`src/rtl/move_controller_pkg.sv`:
```
// Shared display geometry and coordinate widths for the sprite pipeline
// (sync generator, display controller, move controller).
package move_controller_pkg;

  localparam int unsigned H_ACTIVE  = 640;
  localparam int unsigned V_ACTIVE  = 480;
  localparam int unsigned COORD_X_W = 10;
  localparam int unsigned COORD_Y_W = 9;

  typedef enum logic [1:0] {
    DIR_NONE,
    DIR_DEC,
    DIR_INC
  } dir_e;

  // Opposing buttons cancel; a lone button selects its direction.
  function automatic dir_e axis_dir(input logic dec, input logic inc);
    if (dec && !inc)      return DIR_DEC;
    else if (inc && !dec) return DIR_INC;
    else                  return DIR_NONE;
  endfunction

endpackage

```
`src/rtl/move_controller_btn_debounce.sv`:
```
// Two-flop synchronizer followed by a consecutive-disagreement counter;
// the stable level flips only after DEBOUNCE_CYCLES disagreeing cycles.
module btn_debounce #(
  parameter int unsigned DEBOUNCE_CYCLES = 250000
) (
  input  logic i_clk,
  input  logic i_rst,
  input  logic i_btn,
  output logic o_level
);

  localparam int unsigned CNT_W = $clog2(DEBOUNCE_CYCLES + 1);
  localparam logic [CNT_W-1:0] CNT_LAST = CNT_W'(DEBOUNCE_CYCLES - 1);

  logic [1:0]       r_sync;
  logic [CNT_W-1:0] r_cnt;
  logic             r_level;

  always_ff @(posedge i_clk) begin
    if (i_rst) begin
      r_sync  <= '0;
      r_cnt   <= '0;
      r_level <= 1'b0;
    end else begin
      r_sync <= {r_sync[0], i_btn};
      if (r_sync[1] == r_level) begin
        r_cnt <= '0;
      end else if (r_cnt == CNT_LAST) begin
        r_cnt   <= '0;
        r_level <= r_sync[1];
      end else begin
        r_cnt <= r_cnt + 1'b1;
      end
    end
  end

  assign o_level = r_level;

endmodule

```
`src/rtl/move_controller.sv`:
```
// Sprite position controller: debounced buttons move the sprite by STEP
// pixels once per frame, clamped to the visible area.
module move_controller #(
  parameter int unsigned H_ACTIVE        = move_controller_pkg::H_ACTIVE,
  parameter int unsigned V_ACTIVE        = move_controller_pkg::V_ACTIVE,
  parameter int unsigned SPRITE_W        = 32,
  parameter int unsigned SPRITE_H        = 32,
  parameter int unsigned STEP            = 4,
  parameter int unsigned DEBOUNCE_CYCLES = 250000,
  parameter int unsigned INIT_X          = 304,
  parameter int unsigned INIT_Y          = 224
) (
  input  logic                                  iVGA_CLK,
  input  logic                                  iRST,
  input  logic                                  iVS,
  input  logic                                  iMoveUp,
  input  logic                                  iMoveDown,
  input  logic                                  iMoveLeft,
  input  logic                                  iMoveRight,
  output logic [move_controller_pkg::COORD_X_W-1:0] oCoordX,
  output logic [move_controller_pkg::COORD_Y_W-1:0] oCoordY,
  output logic                                  oFrameTick
);

  import move_controller_pkg::*;

  localparam int unsigned XW1 = COORD_X_W + 1;
  localparam int unsigned YW1 = COORD_Y_W + 1;

  localparam logic [XW1-1:0]       X_MAX_W  = XW1'(H_ACTIVE - SPRITE_W);
  localparam logic [YW1-1:0]       Y_MAX_W  = YW1'(V_ACTIVE - SPRITE_H);
  localparam logic [XW1-1:0]       STEP_XW  = XW1'(STEP);
  localparam logic [YW1-1:0]       STEP_YW  = YW1'(STEP);
  localparam logic [COORD_X_W-1:0] STEP_XN  = COORD_X_W'(STEP);
  localparam logic [COORD_Y_W-1:0] STEP_YN  = COORD_Y_W'(STEP);
  localparam logic [COORD_X_W-1:0] X_MAX_N  = COORD_X_W'(H_ACTIVE - SPRITE_W);
  localparam logic [COORD_Y_W-1:0] Y_MAX_N  = COORD_Y_W'(V_ACTIVE - SPRITE_H);
  localparam logic [COORD_X_W-1:0] INIT_X_N = COORD_X_W'(INIT_X);
  localparam logic [COORD_Y_W-1:0] INIT_Y_N = COORD_Y_W'(INIT_Y);

  // Bit order: 0 up, 1 down, 2 left, 3 right.
  logic [3:0] w_btn_raw;
  logic [3:0] w_lvl;

  assign w_btn_raw = {iMoveRight, iMoveLeft, iMoveDown, iMoveUp};

  for (genvar g = 0; g < 4; g++) begin : g_btn
    btn_debounce #(
      .DEBOUNCE_CYCLES(DEBOUNCE_CYCLES)
    ) u_debounce (
      .i_clk  (iVGA_CLK),
      .i_rst  (iRST),
      .i_btn  (w_btn_raw[g]),
      .o_level(w_lvl[g])
    );
  end

  logic                 r_vs_prev;
  logic                 r_tick;
  logic [COORD_X_W-1:0] r_x;
  logic [COORD_Y_W-1:0] r_y;

  logic [XW1-1:0]       w_x_wide, w_x_sum;
  logic [YW1-1:0]       w_y_wide, w_y_sum;
  logic [COORD_X_W-1:0] w_x_next;
  logic [COORD_Y_W-1:0] w_y_next;

  assign w_x_wide = {1'b0, r_x};
  assign w_y_wide = {1'b0, r_y};
  assign w_x_sum  = w_x_wide + STEP_XW;
  assign w_y_sum  = w_y_wide + STEP_YW;

  // Decrement is guarded before subtracting, increment compared at full width.
  always_comb begin
    w_x_next = r_x;
    case (axis_dir(w_lvl[2], w_lvl[3]))
      DIR_DEC: w_x_next = (w_x_wide < STEP_XW) ? '0 : (r_x - STEP_XN);
      DIR_INC: w_x_next = (w_x_sum > X_MAX_W) ? X_MAX_N : (r_x + STEP_XN);
      default: w_x_next = r_x;
    endcase
  end

  always_comb begin
    w_y_next = r_y;
    case (axis_dir(w_lvl[0], w_lvl[1]))
      DIR_DEC: w_y_next = (w_y_wide < STEP_YW) ? '0 : (r_y - STEP_YN);
      DIR_INC: w_y_next = (w_y_sum > Y_MAX_W) ? Y_MAX_N : (r_y + STEP_YN);
      default: w_y_next = r_y;
    endcase
  end

  always_ff @(posedge iVGA_CLK) begin
    if (iRST) begin
      r_vs_prev <= 1'b1;
      r_tick    <= 1'b0;
      r_x       <= INIT_X_N;
      r_y       <= INIT_Y_N;
    end else begin
      r_vs_prev <= iVS;
      r_tick    <= r_vs_prev & ~iVS;
      if (r_tick) begin
        r_x <= w_x_next;
        r_y <= w_y_next;
      end
    end
  end

  assign oCoordX    = r_x;
  assign oCoordY    = r_y;
  assign oFrameTick = r_tick;

endmodule

```
`config.mk`:
```
export PLATFORM = asap7
export DESIGN_NAME = move_controller
export DESIGN_NICKNAME = d
export VERILOG_FILES = /design/src/rtl/move_controller_pkg.sv /design/src/rtl/move_controller_btn_debounce.sv /design/src/rtl/move_controller.sv
export SDC_FILE = /design/constraint.sdc
export NUM_CORES = 1
export LEC_CHECK = 0
export BUFFER_PORTS_ARGS = -buffer_cell BUFx2_ASAP7_75t_R
export CORE_MARGIN = 2
export CORE_UTILIZATION = 35
export CORNER = TC
export DETAILED_ROUTE_END_ITERATION = 16
export PLACE_DENSITY_LB_ADDON = 0.12
export REMOVE_ABC_BUFFERS = 1
export SYNTH_ARGS = -nofsm -noshare
export SYNTH_HDL_FRONTEND = slang
export SYNTH_HIERARCHICAL = 1
export SYNTH_MINIMUM_KEEP_SIZE = 0
export SYNTH_SLANG_ARGS = --single-unit
```
`constraint.sdc`:
```
# times in ps, capacitances in fF
create_clock -name iVGA_CLK -period 240 [get_ports iVGA_CLK]
set_input_delay 24 -clock iVGA_CLK [delete_from_list [all_inputs] [get_ports iVGA_CLK]]
set_output_delay 24 -clock iVGA_CLK [all_outputs]
set_load 1 [all_outputs]
```
==> results of run 1 <==
==> power groups by stage <==
stage	clock network [µW]	logic (µW)	registers, µW
after floorplan	0	10.3	521
after global placement	0	23.7	520
after detailed placement	0	23.9	520
after CTS	347	28.6	498
after global routing	361	31.7	498
final	340	30.1	498
==> Yosys cell counts (all sizes together) <==
| cell | count |
|---|---|
| OA31 | 4 |
| XOR2 | 13 |
| OR5 | 18 |
| OAI21 | 38 |
| AND3 | 40 |
| NOR3 | 7 |
| XNOR2 | 12 |
| TIELO | 1 |
| DFFHQN | 101 |
| OAI22 | 1 |
| AOI21 | 3 |
| OR2 | 13 |
| INV | 49 |
| NOR2 | 19 |
| AO32 | 4 |
| AND4 | 9 |
| AO221 | 4 |
| OR4 | 29 |
| OA21 | 15 |
| AOI22 | 1 |
| NAND2 | 39 |
| OR3 | 38 |
| OA211 | 25 |
| AOI211 | 2 |
| BUF | 29 |
| AO21 | 17 |
| AND5 | 3 |
| AND2 | 36 |
==> registers in the layout, summed over array words and instances, names as in the netlist <==
register and count:
g_btn.u_debounce/o_level 4, g_btn.u_debounce/r_cnt 72, g_btn.u_debounce/r_sync 8, oCoordX 8, oCoordY 7, oFrameTick 1
r_vs_prev 1
==> cell type report <==
type / count / area (µm²) / share of cell area
Clock inverter: 2 / 0.204 / 0.00207
Multi-Input combinational cell: 392 / 42.9 / 0.435
Inverter: 49 / 2.26 / 0.0229
Tap cell: 108 / 3.15 / 0.0319
Tie cell: 4 / 0.175 / 0.00177
Timing Repair Buffer: 210 / 18.5 / 0.187
Sequential cell: 101 / 29.5 / 0.299
Clock buffer: 14 / 2.00 / 0.0203
==> worst max-delay path, cell delays in order, from the launching register on <==
cell and delay, ps:
DFFHQNx1 63, BUFx3 25, OR4x1 44, BUFx3 25, OR3x1 36, XNOR2x2 34, AND2x4 18
==> layer usage <==
layer	vias to the layer above	wire length [µm]	share of wire
M7	-	0	0
M6	0	0	0
M5	0	28	0.018
M4	27	79	0.052
M3	223	740	0.49
M2	3089	673	0.44
M1	2415	-	-
==> cells by family (layout without fill, tap and decap cells) <==
logic type | Yosys count | in the layout | synth area share
buf+inv | 78 | 275 | 0.0642
xor+xnor | 25 | 25 | 0.0524
compound gates | 114 | 116 | 0.174
other cells | 1 | 4 | 0.000572
simple gates | 251 | 251 | 0.324
flops | 101 | 101 | 0.385
==> per-stage QoR <==
step | util | cells | cell area [µm²]
6_report | 0.461 | 880 | 98.6
3_5_place_dp | 0.429 | 821 | 91.8
3_3_place_gp | 0.429 | 821 | 91.8
4_1_cts | 0.453 | 868 | 97.0
5_1_grt | 0.461 | 880 | 98.6
2_1_floorplan | - | 544 | 73.9
==> how the worst max path moves through the flow <==
stage | from | cells past startpoint | slack [ps] | to
global route | g_btn[2].u_debounce/r_cnt[3] | 6 | -16 | g_btn[2].u_debounce/r_cnt[11]
CTS | g_btn[2].u_debounce/r_cnt[3] | 6 | -12 | g_btn[2].u_debounce/r_cnt[11]
finish | g_btn[2].u_debounce/r_cnt[3] | 6 | -12 | g_btn[2].u_debounce/r_cnt[11]
floorplan | g_btn[0].u_debounce/r_cnt[0] | 4 | -29 | g_btn[0].u_debounce/r_cnt[12]
global placement | g_btn[2].u_debounce/r_cnt[2] | 5 | -19 | g_btn[2].u_debounce/o_level
detailed placement | g_btn[2].u_debounce/r_cnt[2] | 5 | -20 | g_btn[2].u_debounce/o_level
==> repair_timing <==
action                                  in CTS  in global routing
resized for setup                           12                 13
setup buffers                               18                 12
gates cloned                                 2                  0
hold buffers                                11                  0
hold endpoints to repair                     8                  0
pin swaps                                   21                 35
endpoints found under the setup margin      69                 74
==> results.toml, run 1 <==
[global_routing]
grt_pass1_vias = 5524
use_m2 = 0.128
grt_use_m3 = 0.106
grt_use_m4 = 0.0104
grt-ovfl-total = 0
grt_max_degree = 17
grt_pass1_wl_um = 2510
grt_most_used_layer = "M2"
track_usage = 0.0537

[floorplan]
rows = 54
start_util = 0.357
fp.dieH_um = 18.8
design.core.area_um2 = 214
io_pins = 27
die_area_um2 = 353
die_w_um = 18.8

[clock_network]
clkSlewWorstSetupHoldPaths_ps = 32
cts_tree = "done"
cts.sinks = 101
root_buffer = "BUFx4"
cts_max_level = 3
clock_path_buffers = 2
clock_latency_ps = 68
cts-buffers-inserted = 9

[critical_path]
critPathMaxFanout = 3
crit_required_ps = 300
reg2reg_depth = 6
cp-start-kind = "register"
rr_startpoint = "g_btn[2].u_debounce/r_cnt[3]"
r2r_end = "g_btn[2].u_debounce/r_cnt[11]"
worstPathArrival_ps = 313
crit_type = "reg -> reg"
r2r_slack_ps = -12
endpoint_kind = "register"

[timing]
fin_setup_tns_ps = -132
rsz0062_at_grt = "true"
setup_ws_ps = -12.5
min_period_ps = 252
hold_violations = 0
holdWs_ps = 6.25
finalSetupViolCount = 28
finClkSkew_ps = 5.48
min_period_over_period = 1.05
worstMarginPinSlew_ps = 49.2
fmax_mhz = 3960
drv_slew = 0
slew_headroom = 0.846

[pwr]
power_density_mw_per_mm2 = 8800
switching_share = 0.221
power_frac_seq = 0.574
power_uw = 868
power_switching_uw = 191
internal_power_uw = 677
ir_drop_mv = 2.57
clkPwrFrac = 0.392
p_leak_uw = 0.116
combPwrFrac = 0.035

[placement]
place.gp.congestion = 0.558
pre_cts_slack_ps = -19.9
portBuffers = 22
dp_hpwl_um = 1130

[hold_path]
hp-start = "iMoveRight"
hold_end = "g_btn[3].u_debounce/r_sync[0]"
hold_depth = 4
hold_path.class = "in -> reg"

[routing]
routed_via_density = 6.54
wl_per_cell_um = 1.73
antenna_left = 0
drt_iter0_markers = 51
wl_um = 1520
drc = 0
routed-via-count = 5754
first_pass_iters = 4

[finish]
syn_to_final_growth_pct = 28.9
drive_above_1_share = 0.484
n_antenna_cell = 0
nFillCells = 1070
mostFrequentLayoutCells = "167 x BUFx3, 101 x DFFHQNx1, 41 x INVx1, 39 x NAND2x1, 38 x OAI21x1"
finish.net_count = 774
layout_commonest_cell = "BUFx3"

[synth]
synth_top_area_frac = 0.385
synth_top_cell_by_area = "DFFHQNx1"
synth_seq_cells = 101
yosys-top-cells-area = "DFFHQNx1 38%, OAI21x1 5.8%, NAND2x1 4.5%"
netlist_area_um2 = 76.5
synth_area_per_cell_um2 = 0.134
yosysUniqueCellTypes = 34
netlist_instances = 570
ys_seq_area_frac = 0.385
yosysWarnings = 36

[run_status]
status = "complete, but fails checks"
violations = "negative setup slack"

[run]
max_cap_viol_count = 0
No activity file was read; power rests on OpenSTA's default activity.
==> run 2: changes to the inputs <==
Settings changed: CORE_MARGIN 2 to not set.
==> run 2 against run 1 <==
Compared with the run above: the flow still finishes with violations (negative setup slack); cell area grew 1.3%; highest routed layer unchanged; critical path type unchanged; clock skew decreased by 0.45 ps; routed wire length is 0.72% lower; clock power decreased by 14%; utilization increased by 0.44 points; register-to-register slack worse by 3 ps; largest cell class unchanged; critical endpoint is now g_btn[0].u_debounce/r_cnt[11]; count of clock-buffer cells in the layout decreased by 2; power fell by 5.5%; via count rose by 1.9%; first-iteration DRC count grew 76%.
==> results.toml, run 2 (synthesis gave the netlist of run 1 again) <==
[global_routing]
track_usage = 0.0656
grt_pass1_vias = 5428
grt_max_degree = 17
grt-ovfl-total = 0
grt_pass1_wl_um = 2470

[pwr]
power_density_mw_per_mm2 = 8210
p_leak_uw = 0.118
ir_drop_mv = 3.62

[critical_path]
crit_family = "simple AND/OR/NAND/NOR gates"
crit_top_cell = "BUFx3"
worstPathArrival_ps = 312
crit_chain = "BUFx3 > OR4x1 > BUFx3 > OR3x1 > XNOR2x2 > AND2x4"
critPathBufInv = 2
cp_slowest_cell = "DFFHQNx1"
critPathMaxFanout = 3
endpoint_kind = "register"
cp-start-kind = "register"
crit_type = "reg -> reg"
slowest_delay_ps = 60
crit_required_ps = 296

[floorplan]
io_pins = 27
rows = 54
die_w_um = 16.8
fp.dieH_um = 16.8
die_area_um2 = 282
design.core.area_um2 = 215
start_util = 0.356

[timing]
fmax_mhz = 3910
setup_ws_ps = -15.4
worstMarginPinSlew_ps = 49.1
fin_setup_tns_ps = -170
holdWs_ps = 5.76
rsz0062_at_grt = "true"
drv_slew = 0
hold_violations = 0
min_period_over_period = 1.06
slew_headroom = 0.847
finalSetupViolCount = 42
finClkSkew_ps = 5.03
min_period_ps = 255

[hold_path]
hold_path.class = "in -> reg"

[clock_network]
clock_path_buffers = 2
clkSlewWorstSetupHoldPaths_ps = 30
cts_max_level = 3
cts_tree = "done"
root_buffer = "BUFx4"
clock_latency_ps = 67
cts.sinks = 101
cts-buffers-inserted = 9

[placement]
pre_cts_slack_ps = -24.1
dp_hpwl_um = 1100
dpl.cell_count = 818
portBuffers = 22
place.gp.congestion = 0.560

[finish]
instances_no_fill = 897
drive_above_1_share = 0.503
largest_register_ffs = 72
mostFrequentLayoutCells = "185 x BUFx3, 100 x DFFHQNx1, 40 x INVx1, 38 x NAND2x1, 38 x OAI21x1"
top_register = "g_btn.u_debounce/r_cnt"
seq_area_um2 = 29.5
postLayoutCoreUtil = 0.465
syn_to_final_growth_pct = 30.6
n_antenna_cell = 0
layout_commonest_cell = "BUFx3"
finish.net_count = 791
multi_input_area_um2 = 43.2
nFillCells = 1083

[routing]
routed_via_density = 6.54
drt_iter0_markers = 90
wl_per_cell_um = 1.68
antenna_left = 0
drc = 0
first_pass_iters = 4
routed-via-count = 5862
wl_um = 1510

[run_status]
violations = "negative setup slack"
status = "complete, but fails checks"

[run]
max_cap_viol_count = 0
-- run 2: cell types whose count changed in the layout (fill, tap and decap cells not counted), moves of 3 or more --
cell,change
AND2x4,-3
NOR3x1,-3
INVx3,+3
AND2x2,+3
NOR3x2,+3
BUFx3,+18
-- run 2: repair_timing --
action	in CTS	in global routing
hold endpoints to repair	8	0
pin swaps	47	32
cloned	2	0
hold buffers	11	0
gates resized for setup	14	14
setup buffers	39	11
setup endpoints to repair	71	73
-- run 2: cell type report --
cell class,count,share of cell area
flip-flops and latches,101,0.295
clock inverters,4,0.00336
inverters,49,0.0228
multi-input cells,392,0.432
clock buffers,12,0.0144
repair buffers,227,0.199
well taps,108,0.0315
tie cells,4,0.00175
-- run 2: metrics by stage --
stage          cell area (µm²)  total power [µW]
2_1_floorplan             73.9               531
3_3_place_gp              91.4               543
3_5_place_dp              91.4               543
4_1_cts                   98.1               827
5_1_grt                   99.9               843
6_report                  99.9               820
-- run 2: layer usage --
metal | global-route usage | vias up | wire [µm] | part of all wire
M3 | 0.132 | 179 | 745 | 0.49
M5 | 0.0120 | 0 | 21 | 0.014
M6 | 0 | 0 | 0 | 0
M7 | 0 | - | 0 | 0
M2 | 0.155 | 3216 | 662 | 0.44
M1 | - | 2447 | - | -
M4 | 0.0191 | 20 | 80 | 0.053
-- run 2: final timing paths --
check	start	endpoint	slack, ps	cells after the start
max reg2reg	g_btn[0].u_debounce/r_cnt[3]	g_btn[0].u_debounce/r_cnt[11]	-15	6
min reg2reg	g_btn[2].u_debounce/r_sync[0]	g_btn[2].u_debounce/r_sync[1]	45	1
min	iMoveRight	g_btn[3].u_debounce/r_sync[0]	6	4
max	g_btn[0].u_debounce/r_cnt[3]	g_btn[0].u_debounce/r_cnt[11]	-15	6
-- run 2: power by group --
part / internal (µW) / leakage [µW] / switching (µW) / total [µW]
Combinational: 16.7 / 0.0939 / 14.2 / 30.9
Sequential: 496 / 0.0222 / 1.68 / 498
Clock: 119 / 0.00221 / 173 / 292
Total: 631 / 0.118 / 189 / 820
-- run 2: worst min-delay path: stages --
cell	delay, ps
BUFx2	15
BUFx2	17
BUFx2	17
AND2x2	18
==> run 3: changes to the inputs <==
Settings changed: CTS_BUF_LIST set to BUFx8_ASAP7_75t_R BUFx16f_ASAP7_75t_R.
==> run 3 against run 2 <==
Compared with the run above: the flow still finishes with violations (negative setup slack); utilization fell by 0.46 points; combinational power fell by 5%; register-to-register slack improved by 9 ps; sequential cell count did not move; die area did not move; via count fell by 2.5%; final cell count fell by 1.6%; fmax rose by 3.5%; setup slack improved by 8.6 ps; critical path type unchanged; critical endpoint unchanged.
==> results.toml, run 3 (synthesis gave the netlist of run 1 again) <==
[timing]
setup_ws_ps = -6.83
fmax_mhz = 4050
rsz0062_at_grt = "true"
worstMarginPinSlew_ps = 54.8
holdWs_ps = 3.74
min_period_over_period = 1.03
hold_violations = 0
finalSetupViolCount = 22
slew_headroom = 0.829
min_period_ps = 247
finClkSkew_ps = 3.60
drv_slew = 0

[routing]
first_pass_iters = 5
routed_via_density = 6.47
routed-via-count = 5716
drc = 0
drt_iter0_markers = 98
wl_per_cell_um = 1.71
antenna_left = 0
wl_um = 1510

[pwr]
internal_power_uw = 666
power_switching_uw = 192
p_leak_uw = 0.117
clkPwrFrac = 0.383
power_density_mw_per_mm2 = 8680
combPwrFrac = 0.034
power_frac_seq = 0.583
ir_drop_mv = 4.30
switching_share = 0.224

[global_routing]
use_m2 = 0.154
grt_use_m4 = 0.0157
grt_pass1_wl_um = 2440
grt_max_degree = 17
grt_use_m3 = 0.131
grt-ovfl-total = 0
track_usage = 0.0652
grt_pass1_vias = 5399
grt_most_used_layer = "M2"

[placement]
portBuffers = 22
dp_hpwl_um = 1100
place.gp.congestion = 0.560

[finish]
n_antenna_cell = 0
multi_input_area_um2 = 43.0
largest_register_ffs = 72
top_register = "g_btn.u_debounce/r_cnt"
syn_to_final_growth_pct = 29.3
finish.net_count = 777
postLayoutCoreUtil = 0.460
layout_commonest_cell = "BUFx3"
drive_above_1_share = 0.489
mostFrequentLayoutCells = "178 x BUFx3, 100 x DFFHQNx1, 42 x INVx1, 38 x NAND2x1, 38 x OAI21x1"
nFillCells = 1100
seq_area_um2 = 29.5

[floorplan]
die_area_um2 = 282
rows = 54
io_pins = 27
fp.dieH_um = 16.8
start_util = 0.356
design.core.area_um2 = 215
die_w_um = 16.8

[clock_network]
clock_latency_ps = 55
cts.sinks = 101
clock_path_buffers = 2
cts-buffers-inserted = 9
root_buffer = "BUFx8"
clkSlewWorstSetupHoldPaths_ps = 19
cts_max_level = 3
cts_tree = "done"

[critical_path]
crit_required_ps = 284
crit_type = "reg -> reg"
crit_chain = "BUFx3 > OR4x1 > BUFx3 > OR3x1 > XNOR2x2 > AND2x4"
crit_family = "simple AND/OR/NAND/NOR gates"
endpoint_kind = "register"
critPathMaxFanout = 3
cp_slowest_cell = "DFFHQNx1"
critPathBufInv = 2
worstPathArrival_ps = 291
crit_top_cell = "BUFx3"
cp-start-kind = "register"
slowest_delay_ps = 54

[run_status]
status = "complete, but fails checks"
violations = "negative setup slack"

[hold_path]
hold_path.class = "in -> reg"

[run]
max_cap_viol_count = 0
[run 3: through the flow]
| step | cells | worst slack [ps] | area [µm²] | power (µW) | TNS (ps) |
|---|---|---|---|---|---|
| 6_report | 883 | -6.83 | 98.9 | 858 | -57.1 |
| 3_3_place_gp | 818 | -22.8 | 91.4 | 543 | -778 |
| 2_1_floorplan | 544 | -29.1 | 73.9 | 531 | -875 |
| 5_1_grt | 883 | -11.9 | 98.9 | 882 | -290 |
| 4_1_cts | 873 | -7.18 | 97.4 | 867 | -25.3 |
| 3_5_place_dp | 818 | -24.1 | 91.4 | 543 | -865 |
[run 3: final cells by class]
| cell class | count | area share |
|---|---|---|
| clock buffer | 10 | 0.0177 |
| inverter | 49 | 0.0227 |
| tap | 108 | 0.0318 |
| timing repair buffer | 213 | 0.189 |
| sequential | 101 | 0.298 |
| tie | 4 | 0.00177 |
| multi-input combinational | 392 | 0.435 |
| clock inverter | 6 | 0.00457 |
[run 3: path summary, 6_finish.rpt]
path	start	end	slack [ps]	cells after the start
worst min-delay path	iMoveRight	g_btn[3].u_debounce/r_sync[0]	4	3
worst max-delay path	g_btn[0].u_debounce/r_cnt[0]	g_btn[0].u_debounce/r_cnt[11]	-7	6
worst max register to register	g_btn[0].u_debounce/r_cnt[0]	g_btn[0].u_debounce/r_cnt[11]	-7	6
worst min register to register	g_btn[2].u_debounce/r_sync[0]	g_btn[2].u_debounce/r_sync[1]	46	1
[run 3: per-layer routing]
metal | wire, µm | vias up
M5 | 25 | 0
M4 | 79 | 21
M7 | 0 | -
M1 | - | 2421
M2 | 654 | 3084
M3 | 745 | 190
M6 | 0 | 0
[run 3: power by group through the flow]
stage | combinational (µW) | clock (µW) | sequential (µW)
CTS | 28.4 | 338 | 501
finish | 29.3 | 328 | 501
global placement | 23.0 | 0 | 520
floorplan | 10.3 | 0 | 521
global route | 30.9 | 351 | 500
detailed placement | 23.1 | 0 | 520
[run 3: what timing repair did]
item | CTS | global route
hold buffers | 5 | 0
cloned | 2 | 0
pin swaps | 37 | 40
setup buffers | 32 | 10
gates resized for setup | 14 | 11
setup endpoints to repair | 69 | 59
endpoints found under the hold margin | 6 | 0
[run 3: tightest hold or removal path, delay by kind of cell]
kind,cells,cell delay (ps)
buffers and inverters,2,32
and+or+nand+nor,1,18
